This run uses the ASAP7 PDK with modified .lib files. The gates' delay, capacitance and power values were changed, so the results differ from those of the original ASAP7. The other PDK files (.lef, .gds, wire RC) are unchanged.

--- src/rtl/pipe_skid_reg_if.sv ---
// Handshake bundle between an upstream producer, the pipe_skid_reg stage and its consumer.
// The master modport is the environment side and the slave modport is the stage itself.
interface pipe_skid_reg_if #(
   parameter int DATA_W = 160,
   parameter int CTRL_W = 16,
   parameter int CNT_W  = 16
);
   logic              flush;
   logic              in_valid;
   logic              in_ready;
   logic [DATA_W-1:0] in_data;
   logic [CTRL_W-1:0] in_ctrl;
   logic              out_valid;
   logic              out_ready;
   logic [DATA_W-1:0] out_data;
   logic [CTRL_W-1:0] out_ctrl;
   logic [1:0]        occupancy;
   logic [CNT_W-1:0]  stall_cnt;

   modport master (
      output flush, in_valid, in_data, in_ctrl, out_ready,
      input  in_ready, out_valid, out_data, out_ctrl, occupancy, stall_cnt
   );

   modport slave (
      input  flush, in_valid, in_data, in_ctrl, out_ready,
      output in_ready, out_valid, out_data, out_ctrl, occupancy, stall_cnt
   );
endinterface

--- src/rtl/pipe_skid_reg.sv ---
// Pipeline stage register with an optional second (skid) entry, flush, and a saturating stall counter.
// All downstream-facing signals come from flops; in skid mode in_ready is decoded from state alone.
module pipe_skid_reg #(
   parameter int DATA_W = 160,
   parameter int CTRL_W = 16,
   parameter int SKID   = 1,
   parameter int CNT_W  = 16
) (
   input  logic               clk,
   input  logic               rst_n,
   pipe_skid_reg_if.slave     bus
);

   typedef enum logic [1:0] {
      ST_EMPTY = 2'd0,
      ST_FULL  = 2'd1,
      ST_SKID  = 2'd2
   } state_t;

   state_t            state_r;
   state_t            state_s;
   logic              out_valid_r;
   logic              out_valid_s;
   logic [DATA_W-1:0] out_data_r;
   logic [DATA_W-1:0] out_data_s;
   logic [CTRL_W-1:0] out_ctrl_r;
   logic [CTRL_W-1:0] out_ctrl_s;
   logic [DATA_W-1:0] skid_data_r;
   logic [DATA_W-1:0] skid_data_s;
   logic [CTRL_W-1:0] skid_ctrl_r;
   logic [CTRL_W-1:0] skid_ctrl_s;
   logic [1:0]        occ_r;
   logic [1:0]        occ_s;
   logic [CNT_W-1:0]  stall_cnt_r;
   logic              in_ready_s;
   logic              in_fire_s;
   logic              out_fire_s;

   // Upstream ready: state decode in skid mode, pass-through of out_ready in single-entry mode.
   always_comb begin
      if (SKID != 0) begin
         in_ready_s = (state_r != ST_SKID);
      end else begin
         in_ready_s = ~out_valid_r | bus.out_ready;
      end
   end

   assign in_fire_s  = bus.in_valid & in_ready_s;
   assign out_fire_s = out_valid_r & bus.out_ready;

   // Next-state and next-entry logic; flush wins over any handshake in the same cycle.
   always_comb begin
      state_s     = state_r;
      out_valid_s = out_valid_r;
      out_data_s  = out_data_r;
      out_ctrl_s  = out_ctrl_r;
      skid_data_s = skid_data_r;
      skid_ctrl_s = skid_ctrl_r;
      if (bus.flush) begin
         state_s     = ST_EMPTY;
         out_valid_s = 1'b0;
         out_ctrl_s  = {CTRL_W{1'b0}};
      end else begin
         case (state_r)
            ST_EMPTY: begin
               if (in_fire_s) begin
                  state_s     = ST_FULL;
                  out_valid_s = 1'b1;
                  out_data_s  = bus.in_data;
                  out_ctrl_s  = bus.in_ctrl;
               end else begin
                  state_s     = ST_EMPTY;
               end
            end
            ST_FULL: begin
               if (in_fire_s && (out_fire_s || (SKID == 0))) begin
                  out_data_s  = bus.in_data;
                  out_ctrl_s  = bus.in_ctrl;
               end else if (in_fire_s) begin
                  state_s     = ST_SKID;
                  skid_data_s = bus.in_data;
                  skid_ctrl_s = bus.in_ctrl;
               end else if (out_fire_s) begin
                  // The payload stays visible after departure; only the control is scrubbed.
                  state_s     = ST_EMPTY;
                  out_valid_s = 1'b0;
                  out_ctrl_s  = {CTRL_W{1'b0}};
               end else begin
                  state_s     = ST_FULL;
               end
            end
            ST_SKID: begin
               if (out_fire_s) begin
                  state_s     = ST_FULL;
                  out_data_s  = skid_data_r;
                  out_ctrl_s  = skid_ctrl_r;
               end else begin
                  state_s     = ST_SKID;
               end
            end
            default: begin
               state_s     = ST_EMPTY;
               out_valid_s = 1'b0;
               out_ctrl_s  = {CTRL_W{1'b0}};
            end
         endcase
      end
   end

   // Entry count that will be held after this edge.
   always_comb begin
      case (state_s)
         ST_EMPTY: occ_s = 2'd0;
         ST_FULL:  occ_s = 2'd1;
         ST_SKID:  occ_s = 2'd2;
         default:  occ_s = 2'd0;
      endcase
   end

   // State and entry registers.
   always_ff @(posedge clk or negedge rst_n) begin
      if (!rst_n) begin
         state_r     <= ST_EMPTY;
         out_valid_r <= 1'b0;
         out_data_r  <= {DATA_W{1'b0}};
         out_ctrl_r  <= {CTRL_W{1'b0}};
         skid_data_r <= {DATA_W{1'b0}};
         skid_ctrl_r <= {CTRL_W{1'b0}};
         occ_r       <= 2'd0;
      end else begin
         state_r     <= state_s;
         out_valid_r <= out_valid_s;
         out_data_r  <= out_data_s;
         out_ctrl_r  <= out_ctrl_s;
         skid_data_r <= skid_data_s;
         skid_ctrl_r <= skid_ctrl_s;
         occ_r       <= occ_s;
      end
   end

   // Saturating stall counter; deliberately unaffected by flush.
   always_ff @(posedge clk or negedge rst_n) begin
      if (!rst_n) begin
         stall_cnt_r <= {CNT_W{1'b0}};
      end else if (out_valid_r && !bus.out_ready && (stall_cnt_r != {CNT_W{1'b1}})) begin
         stall_cnt_r <= stall_cnt_r + {{(CNT_W-1){1'b0}}, 1'b1};
      end else begin
         stall_cnt_r <= stall_cnt_r;
      end
   end

   assign bus.in_ready  = in_ready_s;
   assign bus.out_valid = out_valid_r;
   assign bus.out_data  = out_data_r;
   assign bus.out_ctrl  = out_ctrl_r;
   assign bus.occupancy = occ_r;
   assign bus.stall_cnt = stall_cnt_r;

endmodule

--- src/flat_wrapper.sv ---
// flat-port wrapper written by rule: the top's interface ports become plain ports
module pipe_skid_reg_flat 
#(
   parameter int DATA_W = 160,
   parameter int CTRL_W = 16,
   parameter int SKID   = 1,
   parameter int CNT_W  = 16
)
  (clk, rst_n, bus_flush, bus_in_valid, bus_in_data, bus_in_ctrl, bus_out_ready, bus_in_ready, bus_out_valid, bus_out_data, bus_out_ctrl, bus_occupancy, bus_stall_cnt);
  pipe_skid_reg_if #(.DATA_W(DATA_W), .CTRL_W(CTRL_W), .CNT_W(CNT_W)) bus_i ();
  input  logic clk;
  input  logic rst_n;
  input wire logic [$bits(bus_i.flush)-1:0] bus_flush;
  input wire logic [$bits(bus_i.in_valid)-1:0] bus_in_valid;
  input wire logic [$bits(bus_i.in_data)-1:0] bus_in_data;
  input wire logic [$bits(bus_i.in_ctrl)-1:0] bus_in_ctrl;
  input wire logic [$bits(bus_i.out_ready)-1:0] bus_out_ready;
  output wire logic [$bits(bus_i.in_ready)-1:0] bus_in_ready;
  output wire logic [$bits(bus_i.out_valid)-1:0] bus_out_valid;
  output wire logic [$bits(bus_i.out_data)-1:0] bus_out_data;
  output wire logic [$bits(bus_i.out_ctrl)-1:0] bus_out_ctrl;
  output wire logic [$bits(bus_i.occupancy)-1:0] bus_occupancy;
  output wire logic [$bits(bus_i.stall_cnt)-1:0] bus_stall_cnt;
  assign bus_i.flush = bus_flush;
  assign bus_i.in_valid = bus_in_valid;
  assign bus_i.in_data = bus_in_data;
  assign bus_i.in_ctrl = bus_in_ctrl;
  assign bus_i.out_ready = bus_out_ready;
  assign bus_in_ready = bus_i.in_ready;
  assign bus_out_valid = bus_i.out_valid;
  assign bus_out_data = bus_i.out_data;
  assign bus_out_ctrl = bus_i.out_ctrl;
  assign bus_occupancy = bus_i.occupancy;
  assign bus_stall_cnt = bus_i.stall_cnt;
  pipe_skid_reg #(.DATA_W(DATA_W), .CTRL_W(CTRL_W), .SKID(SKID), .CNT_W(CNT_W)) u_core (.clk(clk), .rst_n(rst_n), .bus(bus_i));
endmodule
--- config.mk ---
export PLATFORM = asap7
export DESIGN_NAME = pipe_skid_reg_flat
export DESIGN_NICKNAME = d
export VERILOG_FILES = /design/src/rtl/pipe_skid_reg_if.sv /design/src/rtl/pipe_skid_reg.sv /design/src/flat_wrapper.sv
export SDC_FILE = /design/constraint.sdc
export NUM_CORES = 1
export LEC_CHECK = 0
export BUFFER_PORTS_ARGS = -buffer_cell BUFx2_ASAP7_75t_R
export CORE_MARGIN = 1
export CORE_UTILIZATION = 62
export CORNER = WC
export CTS_CLUSTER_DIAMETER = 8
export DETAILED_ROUTE_END_ITERATION = 6
export HOLD_SLACK_MARGIN = 8.0
export PLACE_DENSITY_LB_ADDON = 0.05
export SYNTH_ARGS = -nofsm -noshare
export SYNTH_HDL_FRONTEND = slang
export SYNTH_SLANG_ARGS = --single-unit
export WC_NLDM_LIB_FILES = /design/modified/asap7sc7p5t_AO_RVT_SS_nldm_211120.lib /design/modified/asap7sc7p5t_INVBUF_RVT_SS_nldm_220122.lib /design/modified/asap7sc7p5t_OA_RVT_SS_nldm_211120.lib /design/modified/asap7sc7p5t_SIMPLE_RVT_SS_nldm_211120.lib /design/modified/asap7sc7p5t_SEQ_RVT_SS_nldm_220123.lib
--- constraint.sdc ---
# times in ps, capacitances in fF
create_clock -name clk -period 930 [get_ports clk]
set_input_delay 139.5 -clock clk [delete_from_list [all_inputs] [get_ports clk]]
set_output_delay 139.5 -clock clk [all_outputs]
set_load 1 [all_outputs]
--- asap7_excerpts/config.mk ---
# From asap7/config.mk (excerpt)
# The design's config.mk overrides what is set with ?=.
export DONT_USE_CELLS          = *x1p*_ASAP7* *xp*_ASAP7*
export DONT_USE_CELLS          += SDF* ICG*
export IO_PLACER_H             ?= M4
export IO_PLACER_V             ?= M5
export PLACE_DENSITY ?= 0.60
export MIN_ROUTING_LAYER       ?= M2
export MIN_CLK_ROUTING_LAYER   ?= M4
export MAX_ROUTING_LAYER       ?= M7
--- asap7_excerpts/tech.lef ---
# From asap7/lef/asap7_tech_1x_201209.lef (excerpt)
LAYER M2
  TYPE ROUTING ;
  DIRECTION HORIZONTAL ;
  WIDTH 0.018 ;
  PITCH 0.045 0.036 ;
END M2
LAYER M3
  TYPE ROUTING ;
  DIRECTION VERTICAL ;
  PITCH 0.036 ;
  WIDTH 0.018 ;
END M3
LAYER M4
  TYPE ROUTING ;
  DIRECTION HORIZONTAL ;
  PITCH 0.048 ;
  WIDTH 0.024 ;
END M4
LAYER M5
  TYPE ROUTING ;
  DIRECTION VERTICAL ;
  PITCH 0.048 ;
  WIDTH 0.024 ;
END M5
LAYER M6
  TYPE ROUTING ;
  DIRECTION HORIZONTAL ;
  PITCH 0.064 ;
  WIDTH 0.032 ;
END M6
LAYER M7
  TYPE ROUTING ;
  DIRECTION VERTICAL ;
  PITCH 0.064 ;
  WIDTH 0.032 ;
  TYPE ROUTING ;
  DIRECTION VERTICAL ;
END M7
# From asap7/lef/asap7sc7p5t_28_R_1x_220121a.lef (excerpt)
SITE asap7sc7p5t
  CLASS CORE ;
  SIZE 0.054 BY 0.270 ;
END asap7sc7p5t
--- asap7_excerpts/setRC.tcl ---
# From asap7/setRC.tcl (excerpt)
# kohm/um and fF/um, for estimates until the routed wires are extracted.
set_layer_rc -layer M2 -resistance 4.62311E-02 -capacitance 1.84542E-01
set_layer_rc -layer M3 -resistance 3.63251E-02 -capacitance 1.53955E-01
set_layer_rc -layer M4 -resistance 2.03083E-02 -capacitance 1.89434E-01
set_layer_rc -layer M5 -resistance 1.93005E-02 -capacitance 1.71593E-01
set_layer_rc -layer M6 -resistance 1.18619E-02 -capacitance 1.76146E-01
set_layer_rc -layer M7 -resistance 1.25311E-02 -capacitance 1.47030E-01
set_wire_rc -signal -resistance 3.23151E-02 -capacitance 1.73323E-01
set_wire_rc -clock -resistance 5.13971E-02 -capacitance 1.44549E-01
--- asap7_excerpts/modified/cells.lib ---
/* Modified .lib (not the original ASAP7 values) */
/* An excerpt, not the whole library; the values are the modified ones that the flow read. Cells:
   for some kinds of gate, the type with the most total area after synthesis (run 1). Some cells of
   the worst setup path after synthesis (run 1) are included. Some of that path's arcs have their
   delay table, with only the index points near the path's slews and loads. Of an arc's conditions,
   only those that set its delay on the path are kept. Further tables are examples, with their first
   few index points only. All files have the units and conditions of the first. Everything else is
   left out. */
/* /design/modified/asap7sc7p5t_AO_RVT_SS_nldm_211120.lib (modified) */
library (asap7sc7p5t_AO_RVT_SS_nldm_211120) {
  delay_model : table_lookup;
  capacitive_load_unit (1,ff);
  leakage_power_unit : "1pW";
  time_unit : "1ps";
  voltage_unit : "1V";
  input_threshold_pct_fall : 50;
  input_threshold_pct_rise : 50;
  nom_voltage : 0.63;
  output_threshold_pct_fall : 50;
  output_threshold_pct_rise : 50;
  slew_lower_threshold_pct_fall : 10;
  slew_lower_threshold_pct_rise : 10;
  slew_upper_threshold_pct_fall : 90;
  slew_upper_threshold_pct_rise : 90;
  lu_table_template (delay_template_7x7_x1) {
    variable_1 : input_net_transition;
    variable_2 : total_output_net_capacitance;
  }
  cell (AOI21x1_ASAP7_75t_R) {
    area : 0.11664;
    leakage_power () {
      value : 1483.19;
    }
    pin (Y) {
      direction : output;
      function : "(!A1 * !B) + (!A2 * !B)";
      max_capacitance : 23.04;
      timing () {
        related_pin : "A1";
        timing_sense : negative_unate;
        timing_type : combinational;
        cell_rise (delay_template_7x7_x1) {
          index_1 ("5, 10, 20");
          index_2 ("0.36, 0.72, 1.44");
          values ( \
            "10.2378, 12.3273, 16.3504", \
            "11.2484, 13.3531, 17.4344", \
            "13.1609, 15.3683, 19.4712" \
          );
        }
      }
    }
    pin (A1) {
      direction : input;
      capacitance : 0.854443;
    }
    pin (A2) {
      direction : input;
      capacitance : 0.734842;
    }
    pin (B) {
      direction : input;
      capacitance : 0.88507;
    }
  }
}
/* /design/modified/asap7sc7p5t_INVBUF_RVT_SS_nldm_220122.lib (modified) */
library (asap7sc7p5t_INVBUF_RVT_SS_nldm_211120) {
  lu_table_template (delay_template_7x7_x1) {
    variable_1 : input_net_transition;
    variable_2 : total_output_net_capacitance;
  }
  cell (BUFx12f_ASAP7_75t_R) {
    area : 0.26244;
    pin (Y) {
      direction : output;
      function : "A";
      max_capacitance : 368.64;
      timing () {
        related_pin : "A";
        timing_sense : positive_unate;
        timing_type : combinational;
        cell_fall (delay_template_7x7_x1) {
          index_1 ("10, 20, 40, 80");
          index_2 ("5.76, 11.52, 23.04, 46.08");
          values ( \
            "30.3433, 34.4731, 41.4552, 53.6216", \
            "34.5806, 38.7227, 45.629, 57.8213", \
            "42.7272, 46.9644, 53.9146, 66.13", \
            "54.5822, 59.0468, 66.3344, 78.775" \
          );
        }
      }
    }
    pin (A) {
      direction : input;
      capacitance : 1.95821;
    }
  }
  cell (BUFx2_ASAP7_75t_R) {
    area : 0.0729;
    leakage_power () {
      value : 1980.2;
    }
    pin (Y) {
      direction : output;
      function : "A";
      max_capacitance : 92.16;
    }
    pin (A) {
      direction : input;
      capacitance : 0.45585;
    }
  }
  cell (INVx1_ASAP7_75t_R) {
    area : 0.04374;
    leakage_power () {
      value : 544.512;
    }
    pin (Y) {
      direction : output;
      function : "!A";
      max_capacitance : 46.08;
      timing () {
        related_pin : "A";
        timing_sense : negative_unate;
        timing_type : combinational;
        cell_rise (delay_template_7x7_x1) {
          index_1 ("5, 10, 20");
          index_2 ("0.72, 1.44");
          values ( \
            "9.04179, 13.3072", \
            "10.652, 14.9468", \
            "13.8411, 18.2262" \
          );
        }
      }
    }
    pin (A) {
      direction : input;
      capacitance : 0.671369;
    }
  }
}
/* /design/modified/asap7sc7p5t_OA_RVT_SS_nldm_211120.lib (modified) */
library (asap7sc7p5t_OA_RVT_SS_nldm_211120) {
  lu_table_template (delay_template_7x7_x1) {
    variable_1 : input_net_transition;
    variable_2 : total_output_net_capacitance;
  }
  power_lut_template (power_template_7x7_x1) {
    variable_1 : input_transition_time;
    variable_2 : total_output_net_capacitance;
  }
  cell (OA21x2_ASAP7_75t_R) {
    area : 0.10206;
    leakage_power () {
      value : 2745.25;
    }
    pin (Y) {
      direction : output;
      function : "(A1 * B) + (A2 * B)";
      max_capacitance : 92.16;
      timing () {
        related_pin : "B";
        timing_sense : positive_unate;
        timing_type : combinational;
        when : "(A1 * !A2)";
        cell_rise (delay_template_7x7_x1) {
          index_1 ("10, 20");
          index_2 ("1.44, 2.88");
          values ( \
            "35.3542, 41.5995", \
            "38.057, 44.3143" \
          );
        }
      }
      internal_power () {
        related_pin : "B";
        when : "(!A1 * A2)";
        rise_power (power_template_7x7_x1) {
          index_1 ("5, 10, 20");
          index_2 ("1.44, 2.88, 5.76");
          values ( \
            "0.0922282, 0.0962797, 0.100054", \
            "0.0909378, 0.0948465, 0.0986863", \
            "0.0887583, 0.0922979, 0.0961323" \
          );
        }
      }
    }
    pin (A1) {
      direction : input;
      capacitance : 0.420664;
    }
    pin (A2) {
      direction : input;
      capacitance : 0.445198;
    }
    pin (B) {
      direction : input;
      capacitance : 0.435919;
    }
  }
}
/* /design/modified/asap7sc7p5t_SIMPLE_RVT_SS_nldm_211120.lib (modified) */
library (asap7sc7p5t_SIMPLE_RVT_SS_nldm_211120) {
  lu_table_template (delay_template_7x7_x1) {
    variable_1 : input_net_transition;
    variable_2 : total_output_net_capacitance;
  }
  power_lut_template (power_template_7x7_x1) {
    variable_1 : input_transition_time;
    variable_2 : total_output_net_capacitance;
  }
  cell (AND2x2_ASAP7_75t_R) {
    area : 0.08748;
    pin (Y) {
      direction : output;
      function : "(A * B)";
      max_capacitance : 92.16;
      timing () {
        related_pin : "B";
        timing_sense : positive_unate;
        timing_type : combinational;
        cell_fall (delay_template_7x7_x1) {
          index_1 ("10, 20, 40");
          index_2 ("1.44, 2.88, 5.76");
          values ( \
            "33.1467, 38.3203, 47.0764", \
            "37.0795, 42.2503, 51.0265", \
            "45.0008, 50.077, 58.7535" \
          );
        }
      }
    }
    pin (A) {
      direction : input;
      capacitance : 0.384847;
    }
    pin (B) {
      direction : input;
      capacitance : 0.421734;
    }
  }
  cell (AND4x1_ASAP7_75t_R) {
    area : 0.10206;
    leakage_power () {
      value : 1480.24;
    }
    pin (Y) {
      direction : output;
      function : "(A * B * C * D)";
      max_capacitance : 46.08;
    }
    pin (A) {
      direction : input;
      capacitance : 0.475632;
    }
    pin (B) {
      direction : input;
      capacitance : 0.439409;
    }
    pin (C) {
      direction : input;
      capacitance : 0.436286;
    }
    pin (D) {
      direction : input;
      capacitance : 0.452774;
    }
  }
  cell (NAND2x1_ASAP7_75t_R) {
    area : 0.08748;
    leakage_power () {
      value : 1121.89;
    }
    pin (Y) {
      direction : output;
      function : "(!A) + (!B)";
      max_capacitance : 46.08;
      timing () {
        related_pin : "B";
        timing_sense : negative_unate;
        timing_type : combinational;
        cell_rise (delay_template_7x7_x1) {
          index_1 ("5, 10, 20");
          index_2 ("0.72, 1.44");
          values ( \
            "9.52829, 13.2983", \
            "10.75, 14.5632", \
            "13.512, 17.1862" \
          );
        }
      }
      internal_power () {
        related_pin : "B";
        rise_power (power_template_7x7_x1) {
          index_1 ("5, 10");
          index_2 ("0.72, 1.44");
          values ( \
            "0.0959971, 0.0989997", \
            "0.0920545, 0.0958142" \
          );
        }
      }
    }
    pin (A) {
      direction : input;
      capacitance : 0.897152;
    }
    pin (B) {
      direction : input;
      capacitance : 0.896711;
    }
  }
  cell (NOR2x1_ASAP7_75t_R) {
    area : 0.08748;
    leakage_power () {
      value : 1609.51;
    }
    pin (Y) {
      direction : output;
      function : "(!A * !B)";
      max_capacitance : 46.08;
      timing () {
        related_pin : "A";
        timing_sense : negative_unate;
        timing_type : combinational;
        cell_rise (delay_template_7x7_x1) {
          index_1 ("5, 10");
          index_2 ("0.72, 1.44, 2.88");
          values ( \
            "15.6181, 20.8262, 31.1287", \
            "17.446, 22.6928, 33.0376" \
          );
        }
      }
    }
    pin (A) {
      direction : input;
      capacitance : 1.10004;
    }
    pin (B) {
      direction : input;
      capacitance : 1.11812;
    }
  }
  cell (OR3x1_ASAP7_75t_R) {
    area : 0.08748;
    leakage_power () {
      value : 1057.53;
    }
    pin (Y) {
      direction : output;
      function : "(A) + (B) + (C)";
      max_capacitance : 46.08;
    }
    pin (A) {
      direction : input;
      capacitance : 0.52172;
    }
    pin (B) {
      direction : input;
      capacitance : 0.485358;
    }
    pin (C) {
      direction : input;
      capacitance : 0.485853;
    }
  }
  cell (OR4x1_ASAP7_75t_R) {
    area : 0.10206;
    pin (Y) {
      direction : output;
      function : "(A) + (B) + (C) + (D)";
      max_capacitance : 46.08;
      timing () {
        related_pin : "C";
        timing_sense : positive_unate;
        timing_type : combinational;
        cell_fall (delay_template_7x7_x1) {
          index_1 ("5, 10, 20");
          index_2 ("0.72, 1.44, 2.88");
          values ( \
            "54.1556, 60.2916, 70.0993", \
            "55.1267, 61.2515, 71.0439", \
            "56.9396, 63.0574, 72.8529" \
          );
        }
      }
    }
    pin (A) {
      direction : input;
      capacitance : 0.526289;
    }
    pin (B) {
      direction : input;
      capacitance : 0.484386;
    }
    pin (C) {
      direction : input;
      capacitance : 0.48056;
    }
    pin (D) {
      direction : input;
      capacitance : 0.498699;
    }
  }
  cell (TIEHIx1_ASAP7_75t_R) {
    area : 0.04374;
    leakage_power () {
      value : 1.32037;
    }
    pin (H) {
      direction : output;
      function : "1";
    }
  }
  cell (XNOR2x2_ASAP7_75t_R) {
    area : 0.16038;
    leakage_power () {
      value : 2623.97;
    }
    pin (Y) {
      direction : output;
      function : "(A * B) + (!A * !B)";
      max_capacitance : 92.16;
      timing () {
        related_pin : "A";
        timing_sense : positive_unate;
        timing_type : combinational;
        when : "B";
        cell_rise (delay_template_7x7_x1) {
          index_1 ("5, 10, 20");
          index_2 ("1.44, 2.88");
          values ( \
            "38.0266, 45.0444", \
            "39.6047, 46.625", \
            "42.7151, 49.7225" \
          );
        }
      }
    }
    pin (A) {
      direction : input;
      capacitance : 0.99241;
    }
    pin (B) {
      direction : input;
      capacitance : 0.94467;
    }
  }
}
/* /design/modified/asap7sc7p5t_SEQ_RVT_SS_nldm_220123.lib (modified) */
library (asap7sc7p5t_SEQ_RVT_SS_nldm_220123) {
  lu_table_template (delay_template_7x7) {
    variable_1 : input_net_transition;
    variable_2 : total_output_net_capacitance;
  }
  power_lut_template (passive_power_template_7x1) {
    variable_1 : input_transition_time;
  }
  cell (DFFASRHQNx1_ASAP7_75t_R) {
    area : 0.37908;
    leakage_power () {
      value : 2843.12;
    }
    pin (QN) {
      direction : output;
      function : "IQN";
      max_capacitance : 46.08;
      timing () {
        related_pin : "CLK";
        timing_sense : non_unate;
        timing_type : rising_edge;
        cell_rise (delay_template_7x7) {
          index_1 ("5, 10, 20");
          index_2 ("0.72, 1.44");
          values ( \
            "65.6077, 72.6815", \
            "67.2102, 74.2968", \
            "70.4451, 77.5385" \
          );
        }
      }
    }
    pin (CLK) {
      direction : input;
      capacitance : 0.525118;
      internal_power () {
        when : "(!D * !RESETN * !SETN * !QN)";
        rise_power (passive_power_template_7x1) {
          index_1 ("5, 10, 20");
          values ( \
            "0.135852, 0.134845, 0.133252" \
          );
        }
      }
    }
    pin (D) {
      direction : input;
      capacitance : 0.638651;
    }
    pin (RESETN) {
      direction : input;
      capacitance : 0.85187;
    }
    pin (SETN) {
      direction : input;
      capacitance : 1.24196;
    }
    ff (IQN,IQNN) {
      clear : "!SETN";
      clocked_on : "CLK";
      next_state : "!D";
      preset : "!RESETN";
    }
  }
}
Results with the modified .lib:
== After elaboration in Yosys (flattened, before gate mapping) ==
Index checks and enable logic that the tools add are counted.

* Flip-flop bits (word level): 373
* Input bits: 181
* Output and inout bits: 196
* Word-level logic and storage cells: 65

* Add/subtract/negate cells: 1
* Equality and inequality tests: 17
* Muxes and demuxes: 25
* Bitwise operators: 4
* Reductions and logical operators: 10

{| class="wikitable"
|+ Operator list
! kind !! number
|-
| two-way mux 160 bit || 3
|-
| one-hot mux 160 bit (3 select lines) || 1
|-
| two-way mux 16 bit || 6
|-
| one-hot mux 16 bit (3 select lines) || 1
|-
| adder 16 x 1 -> 16 bit (second input constant) || 1
|-
| inequality test 16 bit (second input constant) || 1
|-
| AND reduction 5 bit || 2
|-
| inequality test 3 x 2 -> 1 bit (second input constant) || 3
|-
| two-way mux 2 bit || 4
|-
| AND reduction 4 bit || 2
|-
| two-way mux 1 bit || 7
|-
| inequality test 2 x 1 -> 1 bit (second input constant) || 3
|-
| inequality test 3 bit (second input constant) || 2
|-
| one-hot mux 2 bit (3 select lines) || 1
|-
| == test 2 x 1 -> 1 bit (second input constant) || 2
|-
| == test 2 bit (second input constant) || 2
|-
| inequality test 2 bit (second input constant) || 2
|-
| inequality test 4 x 2 -> 1 bit (second input constant) || 1
|-
| inequality test 4 bit (second input constant) || 1
|-
| one-hot mux 2 bit (2 select lines) || 1
|-
| logical AND 1 bit || 3
|-
| one-hot mux 1 bit (3 select lines) || 1
|-
| nonzero test 3 bit || 1
|-
| AND 1 bit || 2
|-
| 3 further kinds || 4
|}

== Logic depth before layout (Yosys ltp) ==
Gate-level depths: netlist (run 1).

* Depth after elaboration: 8
* Depth in mapped cells: 10
* Depth with buffers taken out: 6

== Worst setup path after synthesis (run 1) ==
OpenSTA, ideal clock, no wires.

* Path type: input to register
* From: input bus_out_ready
* To: register u_core.skid_ctrl_r[0]
* Library setup time: 29.3 ps
* Arrival time: 477.0 ps
* Path slack: 423.6 ps
* Stages on the path: 9
* Path buffers: 5
* Cells stage by stage: BUFx3 > AND2x2 > OR4x1 > BUFx6f > BUFx12f > BUFx12f > NAND2x1 > OA21x2 > BUFx3

* Longest elaborated chain between the ends: 4

{| class="wikitable"
|+ Ends and longest elaborated chain
! item !! line !! source
|-
| start: declaration || flat_wrapper.sv:17 || <nowiki>input wire logic [$bits(bus_i.out_ready)-1:0] bus_out_ready;</nowiki>
|-
| AND 1 bit || pipe_skid_reg.sv:49 || <nowiki>assign out_fire_s = out_valid_r & bus.out_ready;</nowiki>
|-
| logical AND 1 bit || pipe_skid_reg.sv:76 || <nowiki>if (in_fire_s && (out_fire_s || (SKID == 0))) begin</nowiki>
|-
| inverter 1 bit (no line) || - ||
|-
| AND reduction 4 bit (no line) || - ||
|-
| end signal: assignment || pipe_skid_reg.sv:128 || <nowiki>skid_ctrl_r <= {CTRL_W{1'b0}};</nowiki>
|-
| end signal: assignment || pipe_skid_reg.sv:136 || <nowiki>skid_ctrl_r <= skid_ctrl_s;</nowiki>
|-
| end: declaration || pipe_skid_reg.sv:30 || <nowiki>logic [CTRL_W-1:0] skid_ctrl_r;</nowiki>
|}

No other way between the ends.
A chain may end at the register's enable or synchronous reset.

== The excerpt's cells in the synthesized netlist (run 1) ==
{| class="wikitable"
|+ Instances and area
! cell !! number !! area (µm²)
|-
| DFFASRHQNx1 || 371 || 140.639
|-
| NAND2x1 || 340 || 29.743
|-
| OA21x2 || 184 || 18.779
|-
| AOI21x1 || 160 || 18.662
|-
| AND4x1 || 160 || 16.330
|-
| OR3x1 || 167 || 14.609
|-
| BUFx2 || 165 || 12.028
|-
| INVx1 || 215 || 9.404
|-
| BUFx12f || 12 || 3.149
|-
| XNOR2x2 || 12 || 1.925
|-
| AND2x2 || 7 || 0.612
|-
| OR4x1 || 5 || 0.510
|-
| NOR2x1 || 5 || 0.437
|-
| TIEHIx1 || 1 || 0.044
|-
| types not in the excerpt (14) || 211 || 21.462
|-
| all cells || 2015 || 288.334
|}

== Worst setup path after synthesis (run 1), arc by arc ==
OpenSTA, ideal clock, no wires.

* Path type: input to register
* Input arrival: 139.5 ps

{| class="wikitable"
|+ Arc by arc
! cell !! pins !! transitions !! slew at the input (ps) !! load capacitance (fF) !! arc delay (ps)
|-
| BUFx3 || A->Y || fall->fall || 0.0 || 4.74 || 36.0
|-
| AND2x2 || B->Y || fall->fall || 27.6 || 1.34 || 39.7
|-
| OR4x1 || C->Y || fall->fall || 16.5 || 1.01 || 58.7
|-
| BUFx6f || A->Y || fall->fall || 24.7 || 8.55 || 43.5
|-
| BUFx12f || A->Y || fall->fall || 25.8 || 19.57 || 46.0
|-
| BUFx12f || A->Y || fall->fall || 29.9 || 8.97 || 41.0
|-
| NAND2x1 || B->Y || fall->rise || 19.0 || 0.44 || 11.8
|-
| OA21x2 || B->Y || rise->rise || 18.5 || 0.53 || 33.7
|-
| BUFx3 || A->Y || rise->rise || 14.1 || 0.64 || 27.2
|}

* Arrival time: 477.0 ps
* Required time: 900.7 ps
* Path slack: 423.6 ps

Results with the modified .lib:
==> results of run 1 <==
==> registers in the layout, summed over array words and instances, names as in the netlist <==
register,cells
u_core.bus.occupancy,2
u_core.bus.out_data,160
u_core.skid_data_r,160
u_core.bus.out_ctrl,16
u_core.bus.stall_cnt,16
u_core.bus.out_valid,1
u_core.skid_ctrl_r,16
==> kinds of logic (layout without fill, tap and decap cells) <==
kind of cell,count (synthesis),count (layout)
AOI/OAI and AO/OA,387,387
xor gates and xnor gates,12,12
buffers and inverters,552,702
DFF,371,371
other,1,371
and+or+nand+nor,692,692
==> area by class of cell <==
cell class	count	area [µm²]	area share, %
well taps	158	4.61	1.41
clock inverters	16	3.44	1.05
repair buffers	434	33.0	10.1
tie cells	371	16.2	4.97
multi-input cells	1091	108	33.2
flip-flops and latches	371	141	43.1
inverters	217	9.68	2.96
clock buffers	35	10.6	3.25
==> layer usage <==
layer,vias up,wire length (µm),track usage (%)
M7,-,0,0
M6,0,0,0
M5,0,297,3.56
M4,247,874,3.74
M3,1703,3080,26.6
M2,11100,2160,33.1
M1,7075,-,-
==> critical path, cell delays in order, from the launching register on <==
cell                     delay (ps)
DFFASRHQNx1_ASAP7_75t_R         147
INVx1_ASAP7_75t_R                48
AND2x2_ASAP7_75t_R              116
INVx6_ASAP7_75t_R                92
BUFx2_ASAP7_75t_R                74
==> where the power goes <==
group	total (W)	switching, W	internal [W]
Sequential	0.000397	0.0000772	0.000319
Clock	0.000308	0.000169	0.000139
Combinational	0.000286	0.000161	0.000124
==> what timing repair did <==
item                       in CTS  in global routing
hold endpoints to repair       57                 10
hold buffers                   15                 10
setup buffers                   0                  0
setup endpoints to repair       0                  0
==> how the worst min path moves through the flow <==
stage	to	cells past startpoint	slack [ps]
2_1_floorplan	u_core.bus.out_data[0]	1	69
3_3_place_gp	u_core.bus.out_data[134]	1	71
3_5_place_dp	u_core.bus.out_data[131]	1	71
4_1_cts	u_core.bus.out_ctrl[8]	3	8
5_1_grt	u_core.skid_data_r[133]	2	8
6_report	u_core.skid_data_r[99]	2	16
==> through the flow <==
stage | instance area (µm²) | util (%) | std cells
5_1_grt | 327 | 71.2 | 2693
3_5_place_dp | 311 | 67.8 | 2617
6_report | 327 | 71.2 | 2693
2_1_floorplan | 305 | - | 2385
3_3_place_gp | 311 | 67.8 | 2617
4_1_cts | 326 | 71.1 | 2683
==> synthesized netlist by cell type (all sizes together) (7+ instances only) <==
cell type,count
INV,217
NAND2,340
DFFASRHQN,371
OA21,184
OAI22,16
BUF,335
OR3,167
AND2,7
AOI22,16
XNOR2,12
AND4,160
AOI21,160
==> run summary, run 1 <==
• **final-layout setup total negative slack** 0 ps
• **worst reg2reg setup slack** 215 ps
• **power density relative to cell area** 3040 nW/µm²
• **FF-to-FF path depth** 7
• **main combinational cell family by area after synthesis** simple AND/OR/NAND/NOR gates
• **Core Rows** 79
• **commonest cells after routing, fill and taps aside** 400 x BUFx2_ASAP7_75t_R, 371 x DFFASRHQNx1_ASAP7_75t_R, 371 x TIEHIx1_ASAP7_75t_R
• **synthesis-to-layout area growth** 13.3%
• **count of TritonRoute iterations in the first routing pass** 3
• **Netlist Area Pre-Place** 288 µm²
• **min Tclk post-route** 796 ps
• **count of yosys warnings during synthesis** 1
• **share of the cycle needed by the critical path after routing** 85.5%
• **post-synthesis cell type count** 28
• **cell types with the largest area share after synthesis** DFFASRHQNx1_ASAP7_75t_R 49%, NAND2x1_ASAP7_75t_R 10%, OA21x2_ASAP7_75t_R 6.5%
• **Initial Util** 62.9%
• **cell type with the highest aggregate area in the netlist** DFFASRHQNx1_ASAP7_75t_R
• **Reg-to-Reg End** u_core.bus.out_data[57]
• **leakage power** 2650 nW
• **area of the die** 555 µm²
• **wire length of the first global-routing pass** 9.93 mm
• **CTS H-Tree Depth** 1
• **Layout fillers** 2427
• **clock input transition at the sequential cells of the worst setup and hold paths** 31 ps
• **number of buffers created by CTS** 28
• **gpl congestion** 0.548
• **Buffers on Ports** 376
• **number of buffers between clock root and the deepest sink** 3
• **Wirelength per Cell** 2.38 µm
• **CTS tree** done
• **n_diodes** 0
• **adder-cell share of the synthesized area** 0%
• **worst reg2reg startpoint** u_core.bus.occupancy[1]
• **ys flop type** DFFASRHQNx1_ASAP7_75t_R
• **combined global-route utilization of all metal layers** 13.5%
• **Critical path origin** u_core.bus.occupancy[1]
• **total DRC errors in the routed layout** 0
• **Max rail drop VDD** 2.36 mV
• **sequential-to-total area share from yosys stat** 48.8%
• **clock sinks** 371
• **area fraction of the dominant cell type after synthesis** 48.8%
• **Final Net Count** 2695
• **vias in the first global route** 18300
• **beginning of the worst hold path** bus_in_data[99]
• **largest fanout on the critical path** 51
• **simple-gate portion of the synthesized area** 21.9%
• **Worst slew margin** 7.21%
• **CP Class** register to output port
• **setup clock skew after layout** 18.2 ps
• **outcome** finished clean
• **Synth Instances** 2015
• **max_cap viols** 0
• **core area** 458 µm²
• **maximum number of pins on one net before global-route repair** 113
• **async set-or-reset flop fraction in the synthesized netlist** 100%
• **final-report hold violation count** 0
• **category of the worst setup path launch point** register
• **First DRT Iteration DRCs** 536
• **Post-Place Worst Slack** 245 ps
• **parity-gate share of the synthesized area counting xor and xnor cells** 0.667%
• **width of the die** 23.6 µm
• **fraction of layout instances using a drive strength above 1** 27.5%
• **register bit total from synthesis** 371
• **Detail Placement HPWL** 4.30 mm
• **number of gates resized after CTS** 0
• **total overflow reported by the global router** 0
• **synthesized area per cell** 0.143 µm²
• **leading cell type in the layout, fill and taps excluded** BUFx2_ASAP7_75t_R
• **Avg Vias per Cell** 7.47
• **via count** 20100
• **insertion delay of the later-clocked pin in the worst-skew pair** 169 ps
• **capture point of the critical path** bus_in_ready
• **hold_ws** 16.1 ps
• **Min-Delay Path Class** primary input to register
• **Root Driver** BUFx8_ASAP7_75t_R
• **die height** 23.6 µm
• **Final Worst Setup Slack** 134 ps
• **number of nets still failing antenna checks after routing** 0
• **I/O pin cnt** 377
• **fmax** 1260 MHz
• **overall routed net length** 6.42 mm
• **Arr. time, crit path** 656 ps
• **# setup viols final** 0
• **Design Power** 0.000991 W
• **max-slew violation count** 0
• **setup repair after global routing missed its margin** no
• **Worst Setup End Kind** output port
• **Worst-Margin Slew** 297 ps
• **Data required, critical path** 791 ps
• **Compound-Gate Fraction of Synth Area** 15.0%
Note: power is estimated with default switching activity, not from simulation.
==> run 2: changes to the inputs <==
--- a/config.mk
+++ b/config.mk
@@ -5,9 +5,10 @@
 export SDC_FILE = /design/constraint.sdc
 export NUM_CORES = 1
 export LEC_CHECK = 0
+export ABC_AREA = 1
 export BUFFER_PORTS_ARGS = -buffer_cell BUFx2_ASAP7_75t_R
 export CORE_MARGIN = 1
-export CORE_UTILIZATION = 62
+export CORE_UTILIZATION = 61
 export CORNER = WC
 export CTS_CLUSTER_DIAMETER = 8
 export DETAILED_ROUTE_END_ITERATION = 6
Results with the modified .lib:
==> run summary, run 2 <==
• **outcome** finished clean
• **final-report hold violation count** 0
• **Min-Delay Path Class** primary input to async pin
• **setup clock skew after layout** 17.5 ps
• **Compound-Gate Fraction of Synth Area** 21.8%
• **number of nets still failing antenna checks after routing** 0
• **simple-gate portion of the synthesized area** 16.3%
• **Buffers on Ports** 376
• **area of the die** 527 µm²
• **worst reg2reg setup slack** 276 ps
• **wire length on M2** 2.02 mm
• **count of TritonRoute iterations in the first routing pass** 6
• **switching portion of total power** 40.1%
• **Data required, critical path** 1083 ps
• **Detail Placement HPWL** 4.01 mm
• **share of total power in combinational logic** 34.3%
• **most used standard cells in the synthesized netlist** 399 x NOR2x1_ASAP7_75t_R, 371 x DFFASRHQNx1_ASAP7_75t_R, 367 x AO21x1_ASAP7_75t_R
• **commonest cells after routing, fill and taps aside** 710 x BUFx2_ASAP7_75t_R, 399 x NOR2x1_ASAP7_75t_R, 371 x DFFASRHQNx1_ASAP7_75t_R, 371 x TIEHIx1_ASAP7_75t_R, 367 x AO21x1_ASAP7_75t_R
• **Core Rows** 77
• **final-layout setup total negative slack** 0 ps
• **cell family contributing the most delay on the critical path** buffers and inverters
• **sequential-to-total area share from yosys stat** 52.5%
• **Worst Setup End Kind** register
• **wire length of the first global-routing pass** 9.31 mm
• **main combinational cell family by area after synthesis** compound AO/OA/AOI/OAI gates
• **wire length on M4** 863 µm
• **width of the die** 23.0 µm
• **fraction of layout instances using a drive strength above 1** 31.8%
• **via count** 20200
• **ordered list of cells on the worst path** INVx3 > NAND2x1 > INVx11 > BUFx6f > NOR2x1 > AOI211x1 > AO21x1
• **async set-or-reset flop fraction in the synthesized netlist** 100%
• **Synth Instances** 1766
• **utilization after layout** 79.2%
• **n_diodes** 0
• **number of buffers created by CTS** 55
• **total DRC errors in the routed layout** 0
• **post-synthesis cell type count** 30
• **critical path's slowest cell** BUFx6f_ASAP7_75t_R
• **Design Power** 0.00109 W
• **largest fanout on the critical path** 134
• **Worst slew margin** 10.5%
• **cell type with the highest aggregate area in the netlist** DFFASRHQNx1_ASAP7_75t_R
• **Initial Util** 61.7%
• **min Tclk post-route** 654 ps
• **total overflow reported by the global router** 0
• **register bit total from synthesis** 371
• **sequential fraction of design power** 37.9%
• **setup repair after global routing missed its margin** no
• **insertion delay of the later-clocked pin in the worst-skew pair** 189 ps
• **max_cap viols** 0
• **Worst-Margin Slew** 287 ps
• **Buf+Inv Stages, Crit Path** 3
• **routed length on M3** 3.11 mm
• **adder-cell share of the synthesized area** 0%
• **share of total power in the clock network** 27.8%
• **Max rail drop VDD** 1.73 mV
• **leading cell type in the layout, fill and taps excluded** BUFx2_ASAP7_75t_R
• **Layout fillers** 1868
• **max-slew violation count** 0
• **CTS tree** done
• **I/O pin cnt** 377
• **combined global-route utilization of all metal layers** 13.4%
• **vias in the first global route** 18000
• **leakage power** 2820 nW
• **FF-to-FF path depth** 7
• **worst reg2reg startpoint** u_core.bus.occupancy[1]
• **Avg Vias per Cell** 6.76
• **area fraction of the dominant cell type after synthesis** 52.5%
• **parity-gate share of the synthesized area counting xor and xnor cells** 0.419%
• **category of the worst setup path launch point** register
• **fmax** 1530 MHz
• **CP Class** register to register
• **synthesized area per cell** 0.152 µm²
• **most frequent cell after synthesis** NOR2x1_ASAP7_75t_R
• **maximum number of pins on one net before global-route repair** 135
• **CTS H-Tree Depth** 2
• **switching pwr** 0.000439 W
• **clock sinks** 371
• **share of the cycle needed by the critical path after routing** 70.3%
• **synthesis-to-layout area growth** 28.4%
• **die height** 23.0 µm
• **cell types with the largest area share after synthesis** DFFASRHQNx1_ASAP7_75t_R 52%, NOR2x1_ASAP7_75t_R 13%, AO21x1_ASAP7_75t_R 12%
• **Netlist Area Pre-Place** 268 µm²
• **clock input transition at the sequential cells of the worst setup and hold paths** 27 ps
• **count of yosys warnings during synthesis** 1
• **core area** 434 µm²
• **power density relative to cell area** 3170 nW/µm²
• **cell internal power dissipation** 0.000651 W
• **ys flop type** DFFASRHQNx1_ASAP7_75t_R
• **Wirelength per Cell** 2.09 µm
• **First DRT Iteration DRCs** 581
• **Final Net Count** 2991
• **Root Driver** BUFx4_ASAP7_75t_R
• **hold_ws** 27.3 ps
• **Reg-to-Reg End** u_core.bus.out_data[58]
• **overall routed net length** 6.26 mm
• **Arr. time, crit path** 807 ps
• **biggest cell delay along the critical path** 157 ps
• **number of gates resized after CTS** 0
• **number of buffers between clock root and the deepest sink** 3
• **gpl congestion** 0.572
• **# setup viols final** 0
==> run 2: cell types whose count changed after synthesis, moves of 90 or more <==
cell / change
NOR2x1_ASAP7_75t_R: +394
AO21x1_ASAP7_75t_R: +362
NAND2x1_ASAP7_75t_R: -281
OA21x2_ASAP7_75t_R: -183
OR3x1_ASAP7_75t_R: -164
AND4x1_ASAP7_75t_R: -160
AOI21x1_ASAP7_75t_R: -159
BUFx3_ASAP7_75t_R: -121
BUFx2_ASAP7_75t_R: -109
AOI211x1_ASAP7_75t_R: +90
==> run 2: metrics by stage <==
stage,setup WS [ps],cell area [µm²],instances
3_3_place_gp,285,306,2572
4_1_cts,334,333,2848
5_1_grt,260,344,2996
3_5_place_dp,279,306,2572
2_1_floorplan,480,284,2136
6_report,276,344,2996
==> run 2: power by group through the flow <==
stage	sequential [W]	clock, W	combinational, W
6_report	0.000415	0.000304	0.000374
2_1_floorplan	0.000405	0	0.000263
5_1_grt	0.000421	0.000320	0.000396
3_3_place_gp	0.000415	0	0.000346
4_1_cts	0.000413	0.000305	0.000363
3_5_place_dp	0.000417	0	0.000353
==> run 2: cell families after synthesis <==
family,after synthesis
compound gates,546
xor+xnor,7
simple gates,493
other cells,1
flops,371
buf+inv,348
==> run 2: timing repair <==
item | in CTS | in global routing
setup buffers | 0 | 0
endpoints found under the setup margin | 0 | 0
hold buffers | 187 | 148
hold endpoints to repair | 302 | 160
==> run 2: layer usage <==
layer  GRT usage [%]  share of wire, %  vias to the layer above
M1                 -                 -                     7370
M2              31.6                32                    10900
M3              26.5                50                     1682
M4              4.31                14                      302
M5              3.82               4.2                        2
M6                 0             0.016                        2
M7                 0             0.048                        -
==> run 2: area by class of cell <==
| type | instances | area, µm² | share of cell area [%] |
|---|---|---|---|
| Timing Repair Buffer | 738 | 55.2 | 16.0 |
| Inverter | 227 | 10.3 | 2.99 |
| Tie cell | 371 | 16.2 | 4.72 |
| Tap cell | 154 | 4.49 | 1.30 |
| Clock inverter | 4 | 0.277 | 0.0805 |
| Sequential cell | 371 | 141 | 40.9 |
| Clock buffer | 85 | 13.8 | 4.02 |
| Multi-Input combinational cell | 1046 | 103 | 30.0 |
==> run 2: worst min-delay path, delay by kind of cell <==
kind                   cells  cell delay [ps]
buffers and inverters      3              111
==> run 2: worst max path at each step <==
stage / start / endpoint / slack (ps) / depth (start not counted)
finish: u_core.bus.occupancy[1] / u_core.bus.out_data[58] / 276 / 7
floorplan: bus_flush / u_core.skid_data_r[50] / 480 / 8
detailed placement: bus_flush / u_core.skid_data_r[126] / 279 / 8
global route: u_core.bus.occupancy[1] / u_core.bus.out_data[58] / 260 / 7
global placement: bus_flush / u_core.skid_data_r[69] / 285 / 8
CTS: u_core.bus.occupancy[1] / bus_in_ready / 334 / 3
==> run 3: changes to the inputs <==
--- a/config.mk
+++ b/config.mk
@@ -8,7 +8,7 @@
 export ABC_AREA = 1
 export BUFFER_PORTS_ARGS = -buffer_cell BUFx2_ASAP7_75t_R
 export CORE_MARGIN = 1
-export CORE_UTILIZATION = 61
+export CORE_UTILIZATION = 57
 export CORNER = WC
 export CTS_CLUSTER_DIAMETER = 8
 export DETAILED_ROUTE_END_ITERATION = 6
==> constraint.sdc (replaced) <==
# times in ps, capacitances in fF
create_clock -name clk -period 630 [get_ports clk]
set_input_delay 94.5 -clock clk [delete_from_list [all_inputs] [get_ports clk]]
set_output_delay 94.5 -clock clk [all_outputs]
set_load 1 [all_outputs]
Results with the modified .lib:
==> run summary, run 3 (same netlist as run 2, synthesis figures left out) <==
• **outcome** finished clean
• **biggest cell delay along the critical path** 133 ps
• **n_diodes** 0
• **Max rail drop VDD** 4.10 mV
• **Data required, critical path** 778 ps
• **Worst slew margin** 14.7%
• **switching portion of total power** 41.6%
• **First DRT Iteration DRCs** 516
• **routed length on M3** 2.97 mm
• **combined global-route utilization of all metal layers** 12.9%
• **max_cap viols** 0
• **sequential cell area** 141 µm²
• **number of buffers created by CTS** 28
• **critical path's slowest cell** BUFx3_ASAP7_75t_R
• **power density relative to cell area** 4580 nW/µm²
• **Core Rows** 80
• **width of the die** 23.7 µm
• **Worst Setup End Kind** register
• **Final Net Count** 3017
• **cell internal power dissipation** 0.000928 W
• **Post-Place Worst Slack** 99.9 ps
• **synthesis-to-layout area growth** 30.0%
• **Worst-Margin Slew** 273 ps
• **setup clock skew after layout** 20.6 ps
• **number of nets still failing antenna checks after routing** 0
• **Min-Delay Path Class** primary input to register
• **commonest cells after routing, fill and taps aside** 734 x BUFx2_ASAP7_75t_R, 399 x NOR2x1_ASAP7_75t_R, 371 x DFFASRHQNx1_ASAP7_75t_R, 371 x TIEHIx1_ASAP7_75t_R, 367 x AO21x1_ASAP7_75t_R
• **setup repair after global routing missed its margin** no
• **final-report hold violation count** 0
• **wire length on M4** 809 µm
• **wire length of the first global-routing pass** 9.60 mm
• **most prevalent standard cell on the critical path** NAND2x1_ASAP7_75t_R
• **cell family contributing the most delay on the critical path** simple AND/OR/NAND/NOR gates
• **Top Metal Used** M5
• **share of total power in combinational logic** 34.6%
• **count of TritonRoute iterations in the first routing pass** 6
• **CTS H-Tree Depth** 1
• **gpl congestion** 0.565
• **Detail Placement HPWL** 4.16 mm
• **switching pwr** 0.000664 W
• **wire length on M2** 2.09 mm
• **sequential fraction of design power** 38.3%
• **CP Class** register to register
• **insertion delay of the later-clocked pin in the worst-skew pair** 171 ps
• **leading cell type in the layout, fill and taps excluded** BUFx2_ASAP7_75t_R
• **fraction of layout instances using a drive strength above 1** 32.1%
• **I/O pin cnt** 377
• **Wirelength per Cell** 2.02 µm
• **maximum number of pins on one net before global-route repair** 96
• **min Tclk post-route** 563 ps
• **category of the worst setup path launch point** register
• **Layout fillers** 2258
• **# setup viols final** 0
• **Avg Vias per Cell** 6.64
• **largest fanout on the critical path** 44
• **Buffers on Ports** 376
• **number of buffers between clock root and the deepest sink** 3
• **leakage power** 2960 nW
• **total overflow reported by the global router** 0
• **die height** 23.7 µm
• **area of the die** 561 µm²
• **max-slew violation count** 0
• **fmax** 1770 MHz
• **clock sinks** 371
• **worst reg2reg setup slack** 67 ps
• **vias in the first global route** 18600
• **CTS tree** done
• **share of the cycle needed by the critical path after routing** 89.4%
• **clock input transition at the sequential cells of the worst setup and hold paths** 31 ps
• **share of total power in the clock network** 27.2%
• **ordered list of cells on the worst path** NAND2x1 > NAND2x1 > AND2x2 > NAND2x2 > BUFx3 > AOI211x1 > AO21x1
• **Buf+Inv Stages, Crit Path** 1
• **Final Worst Setup Slack** 66.6 ps
• **overall routed net length** 6.11 mm
• **core area** 468 µm²
• **Root Driver** BUFx8_ASAP7_75t_R
• **Arr. time, crit path** 712 ps
• **Initial Util** 57.3%
• **final-layout setup total negative slack** 0 ps
• **via count** 20000
• **total DRC errors in the routed layout** 0
• **Multi-input gate area** 103 µm²
## run 3: worst register-to-register path, stage delays in order (launching register included)
cell	delay (ps)
DFFASRHQNx1_ASAP7_75t_R	119
NAND2x1_ASAP7_75t_R	43
NAND2x1_ASAP7_75t_R	24
AND2x2_ASAP7_75t_R	44
NAND2x2_ASAP7_75t_R	68
BUFx3_ASAP7_75t_R	143
AOI211x1_ASAP7_75t_R	64
AO21x1_ASAP7_75t_R	35
## run 3: worst paths after layout
path / end / cells after the start / from
worst max-delay path: u_core.bus.out_data[62] / 7 / u_core.bus.occupancy[1]
worst min-delay path: u_core.bus.out_data[14] / 5 / bus_in_data[14]
worst max register to register: u_core.bus.out_data[62] / 7 / u_core.bus.occupancy[1]
worst min register to register: u_core.bus.stall_cnt[11] / 1 / u_core.bus.stall_cnt[11]
max in group asynchronous: u_core.skid_data_r[0] / 3 / rst_n
min in group asynchronous: u_core.bus.out_data[7] / 3 / rst_n
## run 3: final cells by class
cell class,instances,area share (%)
multi-input combinational,1046,29.6
clock inverter,16,0.758
tie,371,4.66
timing repair buffer,791,17.4
clock buffer,34,2.90
inverter,227,2.95
sequential,371,40.4
tap,160,1.34
## run 3: routing by layer
layer / up-vias / track usage (%)
M6: 0 / 0
M3: 1517 / 26.2
M5: 0 / 2.98
M4: 254 / 3.66
M7: - / 0
M2: 10900 / 30.9
M1: 7410 / -
## run 3: what timing repair did
action / in CTS / in global routing
setup buffers: 0 / 0
endpoints found under the hold margin: 389 / 0
hold buffers: 360 / 0
## run 3: power by group through the flow
stage               combinational, W  clock, W  sequential (W)
floorplan                   0.000387         0        0.000598
global placement            0.000515         0        0.000613
detailed placement          0.000524         0        0.000615
CTS                         0.000550  0.000436        0.000610
global route                0.000585  0.000454        0.000621
finish                      0.000551  0.000433        0.000611
## run 3: metrics by stage
stage                     hold WS (ps)  utilization, %  instance area (µm²)  total power (W)  cells
after floorplan                   68.0               -                  284         0.000985   2136
after global placement            71.2            66.1                  309          0.00113   2606
after detailed placement          73.5            66.1                  309          0.00114   2606
after CTS                         12.6            74.5                  348          0.00160   3016
after global routing              11.8            74.5                  348          0.00166   3016
final                             16.6            74.5                  348          0.00159   3016
